### config.mk
export PLATFORM = asap7
export DESIGN_NAME = sha1_cycle
export DESIGN_NICKNAME = d
export VERILOG_FILES = /design/src/rtl/sha1_cycle.sv
export SDC_FILE = /design/constraint.sdc
export NUM_CORES = 1
export LEC_CHECK = 0
export ABC_AREA = 1
export ABC_CLOCK_PERIOD_IN_PS = 920
export BUFFER_PORTS_ARGS = -buffer_cell BUFx2_ASAP7_75t_R
export CAP_MARGIN = 10
export CORE_UTILIZATION = 35
export CORNER = TC
export CTS_CLUSTER_SIZE = 24
export DETAILED_ROUTE_END_ITERATION = 8
export PLACE_DENSITY_LB_ADDON = 0.1
export SYNTH_ARGS = -nofsm -noshare
export SYNTH_HDL_FRONTEND = slang
export SYNTH_SLANG_ARGS = --single-unit
### constraint.sdc
# times in ps, capacitances in fF
create_clock -name clk -period 920 [get_ports clk]
set_input_delay 92 -clock clk [delete_from_list [all_inputs] [get_ports clk]]
set_output_delay 92 -clock clk [all_outputs]
set_load 1 [all_outputs]
### src/rtl/sha1_cycle.sv
// One SHA-1 round per clock, with load/phase_advance/Din delay-aligned to the A update.
// Optional digest feed-forward on R is enabled by defining SHA1_FEEDFORWARD_EN.
module sha1_cycle #(
  parameter int LATENCY = 7
) (
  input  logic        clk,
  input  logic        reset,
  output logic [31:0] R,
  input  logic [31:0] Din,
  input  logic        load,
  input  logic        phase_advance,
  output logic [1:0]  phase_out
);

  // Control bits need LATENCY-1 registers; Din is sampled one edge later, so one fewer.
  localparam int CTRL_DEPTH = LATENCY - 1;
  localparam int DIN_DEPTH  = LATENCY - 2;

  localparam logic [31:0] IV_A = 32'h67452301;
  localparam logic [31:0] IV_B = 32'hEFCDAB89;
  localparam logic [31:0] IV_C = 32'h98BADCFE;
  localparam logic [31:0] IV_D = 32'h10325476;
  localparam logic [31:0] IV_E = 32'hC3D2E1F0;

  function automatic logic [31:0] rotl1(input logic [31:0] x);
    return {x[30:0], x[31]};
  endfunction

  function automatic logic [31:0] rotl5(input logic [31:0] x);
    return {x[26:0], x[31:27]};
  endfunction

  function automatic logic [31:0] rotl30(input logic [31:0] x);
    return {x[1:0], x[31:2]};
  endfunction

  logic [CTRL_DEPTH-1:0] load_pipe_q, load_pipe_d;
  logic [CTRL_DEPTH-1:0] adv_pipe_q, adv_pipe_d;
  logic [31:0]           din_pipe_q [DIN_DEPTH];
  logic                  load_prev_q;
  logic [31:0]           sched_q [16];
  logic [31:0]           a_q, b_q, c_q, d_q, e_q;
  logic [31:0]           a_d, b_d, c_d, d_d, e_d;
  logic [1:0]            phase_q, phase_d;
  logic [1:0]            phase_out_q;

  logic        load_al, adv_al, blk_start;
  logic [31:0] din_al;
  logic [31:0] ra, rb, rc, rd, re;
  logic [31:0] w_t, f_t, k_t, t_val;

  assign load_al   = load_pipe_q[CTRL_DEPTH-1];
  assign adv_al    = adv_pipe_q[CTRL_DEPTH-1];
  assign din_al    = din_pipe_q[DIN_DEPTH-1];
  assign blk_start = load_al & ~load_prev_q;

  always_comb begin
    load_pipe_d = {load_pipe_q[CTRL_DEPTH-2:0], load};
    adv_pipe_d  = {adv_pipe_q[CTRL_DEPTH-2:0], phase_advance};
    phase_d     = phase_q;
    if (adv_al) phase_d = phase_q + 2'd1;
  end

  // Round input state: IV on the first aligned load of a block, registers otherwise.
  always_comb begin
    ra = a_q;
    rb = b_q;
    rc = c_q;
    rd = d_q;
    re = e_q;
    if (blk_start) begin
      ra = IV_A;
      rb = IV_B;
      rc = IV_C;
      rd = IV_D;
      re = IV_E;
    end
  end

  // sched_q[i] holds W[t-1-i].
  always_comb begin
    w_t = rotl1(sched_q[2] ^ sched_q[7] ^ sched_q[13] ^ sched_q[15]);
    if (load_al) w_t = din_al;
  end

  always_comb begin
    f_t = rb ^ rc ^ rd;
    k_t = 32'h6ED9EBA1;
    case (phase_q)
      2'd0: begin
        f_t = (rb & rc) | (~rb & rd);
        k_t = 32'h5A827999;
      end
      2'd1: begin
        f_t = rb ^ rc ^ rd;
        k_t = 32'h6ED9EBA1;
      end
      2'd2: begin
        f_t = (rb & rc) | (rb & rd) | (rc & rd);
        k_t = 32'h8F1BBCDC;
      end
      default: begin
        f_t = rb ^ rc ^ rd;
        k_t = 32'hCA62C1D6;
      end
    endcase
  end

  always_comb begin
    t_val = rotl5(ra) + f_t + re + k_t + w_t;
    a_d   = t_val;
    b_d   = ra;
    c_d   = rotl30(rb);
    d_d   = rc;
    e_d   = rd;
  end

  always_ff @(posedge clk) begin
    if (reset) begin
      load_pipe_q <= '0;
      adv_pipe_q  <= '0;
      load_prev_q <= 1'b0;
      for (int i = 0; i < DIN_DEPTH; i++) din_pipe_q[i] <= '0;
      for (int i = 0; i < 16; i++) sched_q[i] <= '0;
      a_q         <= '0;
      b_q         <= '0;
      c_q         <= '0;
      d_q         <= '0;
      e_q         <= '0;
      phase_q     <= 2'd0;
      phase_out_q <= 2'd0;
    end else begin
      load_pipe_q <= load_pipe_d;
      adv_pipe_q  <= adv_pipe_d;
      load_prev_q <= load_al;
      din_pipe_q[0] <= Din;
      for (int i = 1; i < DIN_DEPTH; i++) din_pipe_q[i] <= din_pipe_q[i-1];
      sched_q[0] <= w_t;
      for (int i = 1; i < 16; i++) sched_q[i] <= sched_q[i-1];
      a_q         <= a_d;
      b_q         <= b_d;
      c_q         <= c_d;
      d_q         <= d_d;
      e_q         <= e_d;
      phase_q     <= phase_d;
      phase_out_q <= phase_q;
    end
  end

  assign phase_out = phase_out_q;

`ifdef SHA1_FEEDFORWARD_EN
  logic [6:0]  rnd_q, rnd_d;
  logic        active_q, active_d;
  logic        hold_q, hold_d;
  logic [31:0] r_q, r_d;
  logic [6:0]  rnd_idx;
  logic        in_block;

  assign rnd_idx  = blk_start ? 7'd0 : rnd_q;
  assign in_block = blk_start | active_q;

  // After round 79 R carries the first digest word until the next block starts.
  always_comb begin
    rnd_d    = rnd_q;
    active_d = active_q;
    hold_d   = hold_q;
    r_d      = t_val;
    if (in_block && rnd_idx == 7'd79) begin
      r_d      = t_val + IV_A;
      active_d = 1'b0;
      hold_d   = 1'b1;
      rnd_d    = 7'd0;
    end else if (blk_start) begin
      rnd_d    = 7'd1;
      active_d = 1'b1;
      hold_d   = 1'b0;
    end else if (active_q) begin
      rnd_d    = rnd_q + 7'd1;
    end else if (hold_q) begin
      r_d      = r_q;
    end
  end

  always_ff @(posedge clk) begin
    if (reset) begin
      rnd_q    <= '0;
      active_q <= 1'b0;
      hold_q   <= 1'b0;
      r_q      <= '0;
    end else begin
      rnd_q    <= rnd_d;
      active_q <= active_d;
      hold_q   <= hold_d;
      r_q      <= r_d;
    end
  end

  assign R = r_q;
`else
  assign R = a_q;
`endif

endmodule

* After elaboration in Yosys (flattened, before gate mapping) *
Memory sizes are Yosys's and may differ from the RTL's.
Index checks and enable logic that the tools add are counted.

operators by class
  $add $sub $neg = 5
  reductions and logical operators = 1
  muxes and demuxes = 32
  bitwise operators = 36
  eq/ne operators = 2

operators with widths
  operator                                                         number
  32-bit 2-to-1 mux                                                27
  32-bit XOR                                                       5
  32-bit adder                                                     4
  32-bit bitwise AND                                               4
  32-bit bitwise OR                                                3
  32-bit case mux with 3 select lines                              1
  32-bit case mux with 2 select lines                              1
  32-bit inverter                                                  1
  1-bit bitwise OR                                                 21
  1-bit 2-to-1 mux                                                 3
  2-bit by 1-bit adder with 2-bit output, second input constant    1
  2-bit by 1-bit == test with 1-bit output, second input constant  1
  2-bit == test, second input constant                             1
  2-bit logical NOT                                                1
  1-bit bitwise AND                                                1
  1-bit inverter                                                   1

word-level totals
  register bits = 177
  memories = 2
  input port bits = 36
  output and inout bits = 34
  logic and storage cells = 88
  memory bits (writable) = 672

memory list
  memory      words  width  read ports  clocked after memory_dff  wr ports  line  source
  sched_q     16     32     16          0                         16        41    logic [31:0] sched_q [16];
  din_pipe_q  5      32     5           0                         5         39    logic [31:0] din_pipe_q [DIN_DEPTH];

* Depth between registers and ports, before layout *
Gate-level depths: netlist (run 1).

  word-level depth = 11
  gate-level depth with buffers = 24
  gate-level depth less buffers = 22

* Worst setup path after synthesis (run 1) *
OpenSTA, ideal clock, no wires.

  path kind = register -> register
  from = register load_prev_q
  to = register a_q[21], in the netlist R[21]
  slack = 184.1 ps
  arrival = 715.5 ps
  stages on the path, launching flop included = 23
  data required time = 899.6 ps
  period minus slack after synthesis = 735.9 ps
  cell sequence = DFFHQNx1 -> BUFx3 -> INVx3 -> NOR2x1 -> INVx1 -> BUFx2 -> AND3x1 -> NOR2x1 -> XOR2x2 -> AO221x1 -> FAx1 -> FAx1 -> INVx1 -> FAx1 -> AO21x1 -> AO21x1 -> AO21x1 -> AO21x1 -> AND3x1 -> OR2x2 -> AO21x1 -> AND2x2 -> NOR2x1

between the ends
  longest elaborated chain between the ends = 11

RTL lines
  what                                                            line    source
  start: declaration                                              40      logic load_prev_q;
  start signal: assignment                                        135     load_prev_q <= load_al;
  1-bit inverter (*)                                              55      assign blk_start = load_al & ~load_prev_q;
  1-bit bitwise AND (*)                                           55
  32-bit 2-to-1 mux                                               71      if (blk_start) begin
  32-bit bitwise AND (tied with other cells)                      91, 99
  32-bit bitwise OR / 32-bit bitwise AND (equally long branches)  99, 91
  32-bit bitwise OR, on equally long branches                     99, 91
  32-bit case mux with 2 select lines                             89      case (phase_q)
  32-bit adder                                                    110     t_val = rotl5(ra) + f_t + re + k_t + w_t;
  32-bit adder (*) (3 in series)                                  110
  end signal: assignment                                          125     a_q <= '0;
  end signal: assignment                                          140     a_q <= a_d;
  end: declaration                                                42      logic [31:0] a_q, b_q, c_q, d_q, e_q;

Mark *: on every way between the ends. The rest lies on a longest branch, timed or not.
A chain may end at the register's enable or synchronous reset.

* Final worst setup path (run 1) *
  from = register load_pipe_q[5]
  to = register a_q[30], in the netlist R[30]

between the ends
  longest elaborated chain between the ends = 10

RTL lines
  what                                                            line    source
  start: declaration                                              37      logic [CTRL_DEPTH-1:0] load_pipe_q, load_pipe_d;
  start signal: assignment                                        133     load_pipe_q <= load_pipe_d;
  1-bit bitwise AND                                               55
  32-bit 2-to-1 mux                                               71
  32-bit bitwise AND (tied with other cells)                      91, 99
  32-bit bitwise OR / 32-bit bitwise AND (equally long branches)  99, 91
  32-bit bitwise OR, on equally long branches                     99, 91
  32-bit case mux with 2 select lines                             89
  32-bit adder (3 in series)                                      110
  32-bit adder (*)                                                110

Marks and branches as above.

==> results.yml, run 1 <==
drt:
  ant_nets: 0
  wl_per_cell_um: 2.42
  dr_wl_m4_um: 399
  wl_m2_mm: 3.73
  wl_m3_mm: 4.07
  via_per_inst: 6.75
  post-route-drc-count: 0
  wl_mm: 8.37
  via_count: 23400
  drt_pre_antenna_iters: 4
  drtIter0Drc: 563
worst_setup_path:
  setup.worst_path.class: "flop to flop"
  required_ps: 1000
  endpoint_kind: "flop"
  start_kind: "flop"
  cp_max_fo: 55
  cp.arrival_ps: 890
yosys:
  synth_fp_nets: 3159
  yosysMostFrequentCell: "DFFHQNx1"
  ys_async_sr_fraction: 0
  synth_area_leaders: "DFFHQNx1 (54%), NOR2x1 (16%), XOR2x2 (5.8%), AO21x1 (3.4%), FAx1 (2.7%)"
  ys_warn_count: 2
  syn_avg_cell_area_um2: 0.150
  synth_top_area_frac: 0.539
  ys_types: 35
  synthTopCellsByCount: "DFFHQNx1 (849), NOR2x1 (819), INVx1 (229), AO21x1 (178), XOR2x2 (166)"
  ys_ff_latch: 849
  synth_top_area_cell: "DFFHQNx1"
  syn_inst: 3062
  synth_ff_type: "DFFHQNx1"
  synth_seq_area_share: 0.539
  syn_area_um2: 459
clock_tree:
  clk_pin_slew_worst_paths_ps: 19
  root_buffer: "BUFx8"
  cts-hold-fix-buffers: 30
  cts.repair.resized: 0
  cts_tree: "built"
  clock_latency_ps: 106
  clock_sinks: 849
  numCtsBuffers: 46
  postCtsSetupRepairBufs: 0
  htreeDepth: 2
  ctsLongestPathBuffers: 3
layout:
  utilization: 0.376
  num_antenna_cells: 0
  syn_to_final_growth_pct: 6.33
  drive_above_1_share: 0.202
  finalInstanceArea_um2: 488
  num-fill-cells: 5703
  fin_nets: 3188
floorplanning:
  pin_count: 70
  dieHeight_um: 38.2
  rows: 133
  start_util: 0.353
  fp.dieW_um: 38.2
  die_area_um2: 1460
  core_um2: 1300
timing:
  max_freq_mhz: 1230
  rsz0062_at_grt: "no"
  layout_min_cycle_time_ps: 810
  slew_violations: 0
  relSlewSlack: 0.0657
  max_slew.worst_pin.slew_ps: 299
  fin_tns_setup_ps: 0
  finalCritPeriodShare: 0.880
  setup_viol: 0
  finalClockSkew_ps: 12.6
  hold_violations: 0
place:
  gp_congestion: 0.549
  place_area_um2: 466
  port_buffers: 69
  dp_hpwl_mm: 5.77
worst_hold_path:
  hold_class: "input port to flop"
power_and_ir_drop:
  p_leak_uw: 0.416
  ir_drop_v: 0.00204
  power.share.sequential: 0.442
  p_total_uw: 2720
  p_sw_uw: 825
  swShare: 0.303
  p_clk_frac: 0.287
  comb_power_share: 0.271
  internal-power_uw: 1890
  power.density_nw_per_um2: 5570
global_route:
  grt.total_usage: 0.0683
  grt_pass1_vias: 22400
  grt_pass1_wl_mm: 12.7
  grt_max_degree: 126
  grt-ovfl-total: 0
run_status:
  outcome: "complete, no violations"
run:
  drv_cap: 0
==> registers in the layout (all words and copies together), names as in the netlist, 6 cells and up <==
signal       count
sched_q        512
din_pipe_q     160
R               32
b_q             32
c_q             32
d_q             32
e_q             32
adv_pipe_q       6
load_pipe_q      6
==> power by group through the flow <==
stage	Clock, uW	Sequential (uW)	Combinational (uW)
2_1_floorplan	0	1230	639
3_3_place_gp	0	1240	735
3_5_place_dp	0	1240	737
4_1_cts	798	1200	742
5_1_grt	829	1200	778
6_report	780	1200	737
==> cell usage in the layout, fill, tap and decap left out, types with 8 or more instances in the layout <==
| cell | n |
|---|---|
| BUFx16f | 41 |
| XNOR2x2 | 19 |
| NOR2x1 | 819 |
| BUFx6f | 11 |
| NAND2x1 | 64 |
| AO21x1 | 178 |
| OR3x1 | 21 |
| BUFx3 | 11 |
| OAI22x1 | 32 |
| INVx1 | 227 |
| BUFx2 | 112 |
| OR2x2 | 10 |
| AND3x1 | 89 |
| AO221x1 | 17 |
| AND2x2 | 107 |
| BUFx10 | 8 |
| AO32x1 | 12 |
| BUFx4f | 11 |
| AOI21x1 | 68 |
| AO22x1 | 12 |
| OA21x2 | 106 |
| FAx1 | 61 |
| OAI21x1 | 32 |
| XOR2x2 | 166 |
| OR4x1 | 12 |
| DFFHQNx1 | 848 |
==> through the flow <==
step	setup WS [ps]	hold WS, ps	instances
floorplan	184	48.9	3062
global placement	121	48.8	3344
detailed placement	128	49.1	3344
CTS	114	0.568	3459
global route	74.1	0.138	3461
finish	110	8.73	3461
==> area by class of cell <==
class / instances / area (um2) / area share
clock buffer: 76 / 17.7 / 0.0363
sequential: 849 / 248 / 0.507
inverter: 233 / 10.4 / 0.0213
tap: 333 / 9.71 / 0.0199
timing repair buffer: 126 / 11.0 / 0.0226
clock inverter: 9 / 1.55 / 0.00317
multi-input combinational: 1835 / 190 / 0.390
==> logic make-up after synthesis <==
| family | after synthesis | synth area share |
|---|---|---|
| AND/OR/NAND/NOR | 1126 | 0.216 |
| AO/OA/AOI/OAI | 460 | 0.106 |
| adder cells (fa/ha/maj) | 62 | 0.0274 |
| buffers and inverters | 378 | 0.0464 |
| XOR/XNOR | 187 | 0.0654 |
| flip-flops | 849 | 0.539 |
==> worst paths after layout <==
check | to | slack, ps | cells after the start | from
worst max-delay path | R[30] | 110 | 18 | load_pipe_q[5]
worst min-delay path | din_pipe_q[0][11] | 9 | 2 | Din[11]
worst max register to register | R[30] | 110 | 18 | load_pipe_q[5]
worst min register to register | sched_q[6][24] | 40 | 1 | sched_q[5][56]
==> metal layers <==
layer / part of all wire / track usage
M2: 0.45 / 0.166
M3: 0.49 / 0.141
M4: 0.048 / 0.0132
M5: 0.021 / 0.0118
M6: 0 / 0
M7: 0 / 0
==> critical path, cell delays in order (launching register included) <==
cell	delay (ps)
DFFHQNx2	90
NOR2x1	36
BUFx3	64
NOR2x1	48
AND2x2	38
OR4x1	33
AO32x1	36
FAx1	70
FAx1	76
XOR2x2	45
AO21x1	29
AO21x1	28
AO21x1	32
INVx1	15
NOR2x1	11
OR3x1	35
AOI21x1	17
NAND2x1	12
AOI21x1	12
No activity file was read; power rests on OpenSTA's default activity.
==> run 2: changes to the inputs <==
- PLACE_DENSITY: not set -> 0.59
- PLACE_DENSITY_LB_ADDON: 0.1 -> not set
==> results.yml, run 2 (synthesis gave the netlist of run 1 again) <==
worst_hold_path:
  hold_path_depth: 2
  hold_class: "input port to flop"
timing:
  finalClockSkew_ps: 12.6
  rsz0062_at_grt: "no"
  relSlewSlack: 0.126
  fin_tns_setup_ps: 0
  layout_min_cycle_time_ps: 801
  finalCritPeriodShare: 0.870
  hold_violations: 0
  setup_viol: 0
  max_slew.worst_pin.slew_ps: 280
  max_freq_mhz: 1250
  slew_violations: 0
power_and_ir_drop:
  p_leak_uw: 0.414
  power.density_nw_per_um2: 5540
  p_total_uw: 2690
  ir_drop_v: 0.00195
worst_setup_path:
  timing.rr.end: "R[30]"
  ff2ff_setup_slack_ps: 119
  reg2reg_depth: 20
  endpoint_kind: "flop"
  critPathCapture: "R[30]"
  r2r_start: "load_pipe_q[5]"
  required_ps: 999
  cp.arrival_ps: 880
  start_kind: "flop"
  cp_max_fo: 49
  setup.worst_path.class: "flop to flop"
  cp-startpoint: "load_pipe_q[5]"
floorplanning:
  pin_count: 70
  start_util: 0.353
  die_area_um2: 1460
  core_um2: 1300
  rows: 133
  fp.dieW_um: 38.2
  dieHeight_um: 38.2
clock_tree:
  clock_latency_ps: 104
  root_buffer: "BUFx8"
  htreeDepth: 2
  postCtsSetupRepairBufs: 0
  clock_sinks: 849
  cts_tree: "built"
  clk_pin_slew_worst_paths_ps: 17
  ctsLongestPathBuffers: 3
  cts.repair.resized: 0
  numCtsBuffers: 44
  cts-hold-fix-buffers: 0
drt:
  drt_pre_antenna_iters: 4
  via_count: 22800
  post-route-drc-count: 0
  wl_per_cell_um: 2.17
  drtIter0Drc: 624
  via_per_inst: 6.65
  ant_nets: 0
  wl_mm: 7.44
place:
  gp_congestion: 0.559
  port_buffers: 69
  dp_hpwl_mm: 5.13
global_route:
  grt.total_usage: 0.0606
  grt_max_degree: 151
  grt_pass1_wl_mm: 11.5
  grt_pass1_vias: 21000
  grt-ovfl-total: 0
layout:
  final_cell_mix: "DFFHQNx1 (848), NOR2x1 (819), INVx1 (227), AO21x1 (178), XOR2x2 (166)"
  fin_nets: 3167
  final_common_cell: "DFFHQNx1"
  seqCellArea_um2: 248
  syn_to_final_growth_pct: 5.90
  reg_top3: "sched_q x512, din_pipe_q x160"
  num_antenna_cells: 0
  drive_above_1_share: 0.194
  num-fill-cells: 5683
  largest_reg_flops: 512
  multi_input_area_um2: 190
  largest-register: "sched_q"
run_status:
  outcome: "complete, no violations"
run:
  drv_cap: 0
-- run 2: changes by cell type in the layout (fill, tap and decap cells not counted) --
cell	before	now
BUFx6f	11	6
CKINVDCx6p67	1	0
BUFx10	8	4
BUFx3	11	14
CKINVDCx5p33	0	1
INVx8	1	0
CKINVDCx11	0	1
BUFx16f	41	40
BUFx2	112	91
BUFx24	2	6
BUFx4f	11	4
-- run 2: worst min path at each step --
stage | startpoint | to | slack [ps]
after floorplan | adv_pipe_q[0] | adv_pipe_q[1] | 49
after global placement | sched_q[0][0] | sched_q[0][32] | 49
after detailed placement | load_pipe_q[4] | load_pipe_q[5] | 48
after CTS | Din[17] | din_pipe_q[0][17] | 0.1
after global routing | Din[31] | din_pipe_q[0][31] | 0.03
final | Din[27] | din_pipe_q[0][27] | 9
-- run 2: power by group --
part	switching, uW	total [uW]	internal (uW)
Clock	369	760	391
Sequential	34.3	1200	1170
Combinational	405	729	324
Total	809	2690	1880
-- run 2: critical path, cell delays in order, from the launching register on --
cell	delay, ps
DFFHQNx2	83
NOR2x1	57
INVx3	29
BUFx3	57
AND3x1	56
NOR2x1	14
XOR2x2	27
AO221x1	34
FAx1	51
INVx1	19
FAx1	69
XOR2x2	50
AO21x1	27
AO21x1	26
AO21x1	33
INVx1	15
NOR2x1	11
OR3x1	35
AOI21x1	17
NAND2x1	12
AOI21x1	12
-- run 2: metal layers --
layer	wire, um	vias to the layer above	GRT usage
M1	-	9426	-
M2	3260	12600	0.150
M3	3630	626	0.123
M4	392	123	0.0109
M5	159	0	0.0107
M6	0	0	0
M7	0	-	0
-- run 2: final cells by class --
class | count | area share
Inverter | 233 | 0.0214
Sequential cell | 849 | 0.509
Clock buffer | 64 | 0.0347
Clock inverter | 9 | 0.00360
Tap cell | 333 | 0.0200
Multi-Input combinational cell | 1835 | 0.391
Timing Repair Buffer | 107 | 0.0199
-- run 2: stage by stage --
stage               instance area, um2  std cells  utilization  hold WS [ps]  worst slack (ps)
finish                             486       3430        0.374          9.38               119
detailed placement                 466       3342        0.358          48.0               145
global placement                   466       3342        0.358          48.9               147
CTS                                484       3415        0.373         0.103               131
floorplan                          459       3062            -          48.9               184
global route                       486       3430        0.374        0.0323              95.2
